## src/rtl/gpu_pipe_pkg.sv

```systemverilog
// Shared GPU front-end constants and the fetched-packet layout {instruction, pc}.
package gpu_pipe_pkg;

    localparam int NUM_WARP         = 4;
    localparam int NUM_WARP_LOG     = 2;
    localparam int NUM_ENTRY        = 4;
    localparam int NUM_ENTRY_LOG    = 2;
    localparam int SIZE_PC          = 32;
    localparam int SIZE_INSTRUCTION = 64;
    localparam int SIZE_PACKET      = SIZE_INSTRUCTION + SIZE_PC;

    typedef struct packed {
        logic [SIZE_INSTRUCTION-1:0] instruction;
        logic [SIZE_PC-1:0]          pc;
    } inst_packet_t;

endpackage

```

## src/rtl/warp_rr_arbiter.sv

```systemverilog
// Combinational round-robin pick over warp requests, searching upward from rrPtr+1.
module warp_rr_arbiter
    import gpu_pipe_pkg::*;
(
    input  logic [NUM_WARP-1:0]     request,
    input  logic [NUM_WARP_LOG-1:0] rrPtr,
    output logic [NUM_WARP-1:0]     grant,
    output logic [NUM_WARP_LOG-1:0] grantIdx,
    output logic                    grantValid
);

    logic [NUM_WARP_LOG-1:0] cand;

    always_comb begin
        grant      = '0;
        grantIdx   = '0;
        grantValid = 1'b0;
        cand       = '0;
        for (int i = 1; i <= NUM_WARP; i++) begin
            cand = NUM_WARP_LOG'((int'(rrPtr) + i) % NUM_WARP);
            if (!grantValid && request[cand]) begin
                grantValid = 1'b1;
                grantIdx   = cand;
            end
        end
        grant[grantIdx] = grantValid;
    end

endmodule

```

## src/rtl/warp_inst_buffer.sv

```systemverilog
// Per-warp instruction FIFOs between fetch and decode with round-robin issue.
// Optional IBUF_STALL_CNT_EN adds issueBubbleCnt_o (saturating idle-issue counter).
module warp_inst_buffer
    import gpu_pipe_pkg::*;
(
    input  logic                     clk,
    input  logic                     reset,
    input  logic                     stall_i,
    input  logic [NUM_WARP_LOG-1:0]  instWarp_i,
    input  logic                     instPacket0Valid_i,
    input  logic [SIZE_PACKET-1:0]   instPacket0_i,
    input  logic                     instPacket1Valid_i,
    input  logic [SIZE_PACKET-1:0]   instPacket1_i,
    input  logic                     flush_i,
    input  logic [NUM_WARP_LOG-1:0]  flushWarp_i,
    input  logic [NUM_WARP-1:0]      warpReady_i,
    output logic                     selectedPacketValid_o,
    output logic [NUM_WARP_LOG-1:0]  selectedWarp_o,
    output logic [NUM_ENTRY_LOG-1:0] selectedEntry_o,
    output logic [SIZE_PACKET-1:0]   selectedPacket_o,
    output logic [NUM_WARP-1:0]      warpAlmostFull_o,
`ifdef IBUF_STALL_CNT_EN
    output logic                     overflow_o,
    output logic [31:0]              issueBubbleCnt_o
`else
    output logic                     overflow_o
`endif
);

    localparam int CNT_W = NUM_ENTRY_LOG + 1;
    localparam int LVL_W = NUM_ENTRY_LOG + 2;

    logic [NUM_ENTRY_LOG-1:0] headAll  [NUM_WARP];
    logic [CNT_W-1:0]         countAll [NUM_WARP];
    inst_packet_t             headPkt  [NUM_WARP];

    logic [NUM_WARP-1:0]     request;
    logic [NUM_WARP-1:0]     grant;
    logic [NUM_WARP_LOG-1:0] grantIdx;
    logic                    grantValid;
    logic [NUM_WARP_LOG-1:0] rrPtr;

    logic [1:0]       wrCount;
    logic             wrFlushed;
    logic             popSameWarp;
    logic [LVL_W-1:0] wrLevel;
    logic             wrDrop;
    logic             wrAccept;

    assign wrCount     = instPacket0Valid_i ? (instPacket1Valid_i ? 2'd2 : 2'd1) : 2'd0;
    assign wrFlushed   = flush_i && (flushWarp_i == instWarp_i);
    assign popSameWarp = !stall_i && grant[instWarp_i];
    // Occupancy the target warp would reach this cycle, counting a same-cycle pop.
    assign wrLevel     = LVL_W'(countAll[instWarp_i]) - LVL_W'(popSameWarp) + LVL_W'(wrCount);
    assign wrDrop      = (wrCount != 2'd0) && !wrFlushed && (wrLevel > LVL_W'(NUM_ENTRY));
    assign wrAccept    = (wrCount != 2'd0) && !wrFlushed && !wrDrop;

    for (genvar w = 0; w < NUM_WARP; w++) begin : gWarp
        localparam logic [NUM_WARP_LOG-1:0] WID = NUM_WARP_LOG'(w);

        logic [NUM_ENTRY_LOG-1:0] head;
        logic [NUM_ENTRY_LOG-1:0] tail;
        logic [CNT_W-1:0]         count;
        inst_packet_t             mem [NUM_ENTRY];
        logic                     flushHere;
        logic                     popHere;
        logic                     wrHere;

        assign flushHere = flush_i && (flushWarp_i == WID);
        assign popHere   = !stall_i && grant[w];
        assign wrHere    = wrAccept && (instWarp_i == WID);

        assign request[w]          = (count != '0) && warpReady_i[w] && !flushHere;
        assign warpAlmostFull_o[w] = count > CNT_W'(NUM_ENTRY - 2);
        assign headAll[w]          = head;
        assign countAll[w]         = count;
        assign headPkt[w]          = mem[head];

        always_ff @(posedge clk or negedge reset) begin
            if (!reset) begin
                head  <= '0;
                tail  <= '0;
                count <= '0;
            end else if (flushHere) begin
                head  <= '0;
                tail  <= '0;
                count <= '0;
            end else begin
                if (popHere) head <= head + NUM_ENTRY_LOG'(1);
                if (wrHere)  tail <= tail + NUM_ENTRY_LOG'(wrCount);
                count <= count + (wrHere ? CNT_W'(wrCount) : CNT_W'(0)) - CNT_W'(popHere);
            end
        end

        always_ff @(posedge clk) begin
            if (wrHere) begin
                mem[tail] <= instPacket0_i;
                if (wrCount == 2'd2) mem[tail + NUM_ENTRY_LOG'(1)] <= instPacket1_i;
            end
        end
    end

    warp_rr_arbiter uArb (
        .request    (request),
        .rrPtr      (rrPtr),
        .grant      (grant),
        .grantIdx   (grantIdx),
        .grantValid (grantValid)
    );

    // Issue stage boundary: outputs freeze entirely while stalled.
    always_ff @(posedge clk or negedge reset) begin
        if (!reset) begin
            selectedPacketValid_o <= 1'b0;
            selectedWarp_o        <= '0;
            selectedEntry_o       <= '0;
            selectedPacket_o      <= '0;
            rrPtr                 <= NUM_WARP_LOG'(NUM_WARP - 1);
            overflow_o            <= 1'b0;
        end else begin
            if (!stall_i) begin
                selectedPacketValid_o <= grantValid;
                if (grantValid) begin
                    selectedWarp_o   <= grantIdx;
                    selectedEntry_o  <= headAll[grantIdx];
                    selectedPacket_o <= headPkt[grantIdx];
                    rrPtr            <= grantIdx;
                end
            end
            if (wrDrop) overflow_o <= 1'b1;
        end
    end

`ifdef IBUF_STALL_CNT_EN
    logic anyPending;

    always_comb begin
        anyPending = 1'b0;
        for (int w = 0; w < NUM_WARP; w++) begin
            if (countAll[w] != '0) anyPending = 1'b1;
        end
    end

    always_ff @(posedge clk or negedge reset) begin
        if (!reset) begin
            issueBubbleCnt_o <= '0;
        end else if (anyPending && !stall_i && !grantValid && (issueBubbleCnt_o != '1)) begin
            issueBubbleCnt_o <= issueBubbleCnt_o + 32'd1;
        end
    end
`endif

endmodule
```

## config.mk

```make
export PLATFORM = ihp-sg13g2
export DESIGN_NAME = warp_inst_buffer
export DESIGN_NICKNAME = d
export VERILOG_FILES = /design/src/rtl/gpu_pipe_pkg.sv /design/src/rtl/warp_rr_arbiter.sv /design/src/rtl/warp_inst_buffer.sv
export SDC_FILE = /design/constraint.sdc
export NUM_CORES = 2
export LEC_CHECK = 0
export BUFFER_PORTS_ARGS = -buffer_cell sg13g2_buf_2
export CAP_MARGIN = 20
export CORE_MARGIN = 25
export CORE_UTILIZATION = 55
export DETAILED_ROUTE_END_ITERATION = 8
export MAX_ROUTING_LAYER = Metal4
export PLACE_DENSITY = 0.75
export SLEW_MARGIN = 5
export SYNTH_ARGS = -nofsm -noshare
export SYNTH_HDL_FRONTEND = slang
export SYNTH_SLANG_ARGS = --single-unit
```

## constraint.sdc

```tcl
create_clock -name clk -period 4.4 [get_ports clk]
set_clock_uncertainty 0.2 [all_clocks]
set_input_delay 0.44 -clock clk [delete_from_list [all_inputs] [get_ports clk]]
set_output_delay 0.44 -clock clk [all_outputs]
set_load 0.02 [all_outputs]
```

==> results.md <==
| Group | Item | Value |
| --- | --- | --- |
| logic synthesis | Fraction of the mapped netlist area in simple logic gates | 9.853% |
| route | Routed length on Metal2 | 191800 µm |
| power | Total leakage power | 7490 nW |
| finish | Final nets | 11350 |
| logic synthesis | Share of the synthesized area in the top cell type | 51.82% |
| clock tree | Post-CTS Setup Bufs | 0 |
| timing | Number of failing setup endpoints in the final timing report | 0 |
| worst setup path | Register-to-register path setup slack | 0.19 ns |
| global routing | Pin count of the biggest net entering global routing | 17 |
| clock tree | H-tree depth | 5 |
| timing | Max-Slew Margin vs Limit | 50.78% |
| floorplan | Floorplan core area | 285000 µm² |
| finish | Post-route cell area | 185400 µm² |
| logic synthesis | Proportion of synthesized area in mux cells | 11.28% |
| clock tree | Post-CTS sizing | 0 |
| floorplan | Horizontal die dimension | 585.5 µm |
| finish | Fraction of layout cells with a size suffix above 1 | 6.613% |
| clock tree | Clock buffer count from CTS | 258 |
| logic synthesis | Number of distinct library cells after synthesis | 38 |
| power | Largest voltage drop on the vdd net | 0.01356 V |
| run status | Result of the run | finished with violations |
| timing | Final total negative setup slack | 0 ns |
| global routing | Overall track demand over capacity in global routing | 20.67% |
| global routing | Via count of the first global-routing pass | 75000 |
| timing | Pins over their slew limit | 0 |
| global routing | Antenna violations before repair | 4 |
| power | Power share of the combinational group | 25.3% |
| power | Clock network fraction of total power | 22.2% |
| timing | Highest attainable clock frequency | 0.2374 GHz |
| logic synthesis | Library cell with the largest summed area after synthesis | sg13g2_dfrbpq_1 |
| logic synthesis | Leading cell type by number of instances after synthesis | sg13g2_dfrbpq_1 |
| finish | Number of cells in the finished layout apart from fillers | 11160 |
| route | DR vias | 76330 |
| logic synthesis | Share of the yosys chip area belonging to registers | 51.82% |
| timing | Shortest period the worst path allows | 4.212 ns |
| route | Detailed Route Iter0 Violations | 6960 |
| route | Number of iterations in the first detailed-routing pass | 7 |
| worst setup path | Category of the critical setup timing path | register to register |
| placement | Count of buffers inserted at the top-level ports | 311 |
| timing | Number of max-fanout violations in the final report | 1 |
| logic synthesis | Top_reg_cell synth | sg13g2_dfrbpq_1 |
| worst setup path | Data arrival time of the critical path | 4.33 ns |
| logic synthesis | Ranking of synthesized cells by instance count | 1668 x sg13g2_dfrbpq_1, 1506 x sg13g2_nand2_1, 1173 x sg13g2_a22oi_1 |
| logic synthesis | Synth top area cells | sg13g2_dfrbpq_1 52%, sg13g2_mux4_1 9.4%, sg13g2_a22oi_1 8.1% |
| floorplan | Die Outline Area | 342800 µm² |
| route | Routed wl Metal4 | 38090 µm |
| clock tree | Clock latency at the later pin of the worst-skew pair | 0.45 ns |
| timing | Setup repair after global routing missed its margin | false |
| clock tree | CTS tree | built |
| worst setup path | Crit path max fanout | 8 |
| logic synthesis | Dominant combinational cell family by area after synthesis | compound AO/OA/AOI/OAI gates |
| timing | Share of the cycle needed by the critical path after routing | 95.74% |
| route | Remaining antenna violation count | 0 |
| floorplan | Number of well taps | 0 |
| route | Mean number of vias per cell | 6.837 |
| route | Final routed wirelength across all metal layers | 416500 µm |
| logic synthesis | Synthesized area | 157700 µm² |
| route | Per-cell routed wire length | 37.31 µm |
| timing | Hold violation total from the final report | 0 |
| placement | Placed cell area | 169100 µm² |
| power | PD cells | 334.7 nW/µm² |
| global routing | Global-route wire length before repair | 603800 µm |
| route | Metal3 wirelength from detailed routing | 186600 µm |
| power | Sequential group share of total power | 52.5% |
| route | # DRC | 0 |
| timing | Tightest Pin Transition | 1.234 ns |
| timing | Worst hold slack | 0.08069 ns |
| logic synthesis | Total number of yosys warnings | 1 |
| floorplan | Die Height | 585.5 µm |
| run | Total of max-cap violations | 0 |
| clock tree | Max clock buf depth | 4 |
| clock tree | Root Buffer | sg13g2_buf_16 |
| floorplan | Number of I/O pins | 312 |
| logic synthesis | Mean area per synthesized cell | 18.29 µm² |
| logic synthesis | Yosys reg bits | 1668 |
| worst hold path | Classification of the worst-slack hold path | register to register |
| power | Cell internal power dissipation | 0.04640 W |
| power | Net switching fraction of the power | 25.20% |
| clock tree | Clock-pin transition on the worst setup and hold timing paths | 0.03 ns |
| global routing | Total gr overflow | 0 |
| worst setup path | Required time reported for the critical path endpoint | 4.51 ns |
| placement | GPL Wtd Cong | 0.6587 |
| power | Reported net switching power | 0.01564 W |
| worst setup path | CP startpoint kind | register |
| logic synthesis | Post-synthesis cell count | 8626 |
| logic synthesis | Compound-gate portion of the synthesized area | 17.27% |
| logic synthesis | Share of the synthesized netlist area taken by xor and xnor gates | 0.1841% |
| placement | Cell total after placement | 10650 |
| run status | Failing checks | fanout limit |
| placement | Final HPWL from detailed placement | 319600 µm |
| finish | Final Util | 65.06% |
| clock tree | Clock sink total | 1668 |
| floorplan | Initial cell density of the core | 55.34% |
| worst setup path | Crit end category | register |
| floorplan | Std-Cell Rows | 141 |
| finish | Layout area overhead | 17.55% |
## layout by cell type, fill, tap and decap left out, drive strengths merged, types with 163 or more instances in the layout
cell type    netlist  layout
a21oi            402     402
a22oi           1173    1173
buf             1094    1852
dfrbpq          1668    1668
dlygate4sd3        0     240
inv              515     516
mux2             163     163
mux4             389     389
nand2           1516    1516
nor2             422     422
o21ai           1020    1020
tiehi              1    1536
## logic make-up after synthesis
kind of cell / after synthesis
AND/OR/NAND/NOR: 2069
multiplexers: 552
buffers and inverters: 1609
flip-flops: 1668
XOR/XNOR: 20
other: 1
AO/OA/AOI/OAI: 2707
## per-stage QoR
stage / setup WS (ns) / power, W
2_1_floorplan: 1.842 / 0.04261
3_3_place_gp: 0.4119 / 0.04689
3_5_place_dp: 0.3122 / 0.04755
4_1_cts: 0.3586 / 0.06162
5_1_grt: 0.03209 / 0.06409
6_report: 0.1875 / 0.06205
## repair_timing
item | in CTS | in global routing
hold buffers | 240 | 0
endpoints found under the hold margin | 907 | 0
endpoints found under the setup margin | 0 | 0
## worst paths after layout
path	end	start	cells past startpoint
max reg2reg	gWarp[3].mem[2][26]	gWarp[0].count[0]	15
min in group asynchronous	selectedPacket_o[20]	reset	1
max in group asynchronous	selectedPacket_o[90]	reset	5
min reg2reg	gWarp[1].mem[2][30]	gWarp[1].mem[2][30]	2
min	gWarp[1].mem[2][30]	gWarp[1].mem[2][30]	2
max	gWarp[3].mem[2][26]	gWarp[0].count[0]	15
## cell type report
| type | instances | area [µm²] |
|---|---|---|
| fill | 13290 | 99580 |
| sequential | 1668 | 81710 |
| multi-input combinational | 5348 | 60890 |
| timing repair buffer | 1818 | 16430 |
| clock buffer | 274 | 12410 |
| tie | 1536 | 11150 |
| inverter | 515 | 2803 |
| antenna | 4 | 21.77 |
| clock inverter | 1 | 5.443 |
## critical path, cell delays in order (launching register included)
cell                  delay, ns
sg13g2_dfrbpq_1            0.27
sg13g2_nor2_1              0.09
sg13g2_a221oi_1            0.28
sg13g2_o21ai_1             0.17
sg13g2_a221oi_1            0.29
sg13g2_and4_1              0.22
sg13g2_a221oi_1            0.13
sg13g2_buf_1               0.14
sg13g2_buf_1               0.14
sg13g2_buf_1               0.17
sg13g2_nor2_1              0.71
sg13g2_buf_1               0.47
sg13g2_buf_1               0.26
sg13g2_a22oi_1             0.09
sg13g2_dlygate4sd3_1       0.40
sg13g2_o21ai_1             0.05
## state kept, by name, indices dropped and copies added, names as in the netlist
signal and cells:
selectedPacketValid_o 1, gWarp.tail 8, overflow_o 1, selectedWarp_o 2
selectedPacket_o 96, gWarp.count 12, selectedEntry_o 2, gWarp.mem 1536
rrPtr 2, gWarp.head 8
## metal layers
metal / share of wire (%) / up-vias / GRT usage [%]
Metal5: 0 / - / -
Metal4: 9.1 / 0 / 1.756
Metal3: 45 / 4488 / 24.37
Metal2: 46 / 36150 / 35.02
Metal1: - / 35700 / -
## power by group through the flow
stage / sequential (W) / combinational, W / clock [W]
global route: 0.0330 / 0.0169 / 0.0142
finish: 0.0326 / 0.0157 / 0.0138
floorplan: 0.0318 / 0.0108 / 0
global placement: 0.0324 / 0.0145 / 0
detailed placement: 0.0326 / 0.0149 / 0
CTS: 0.0325 / 0.0154 / 0.0137
Power figures use the tool's default switching activity.
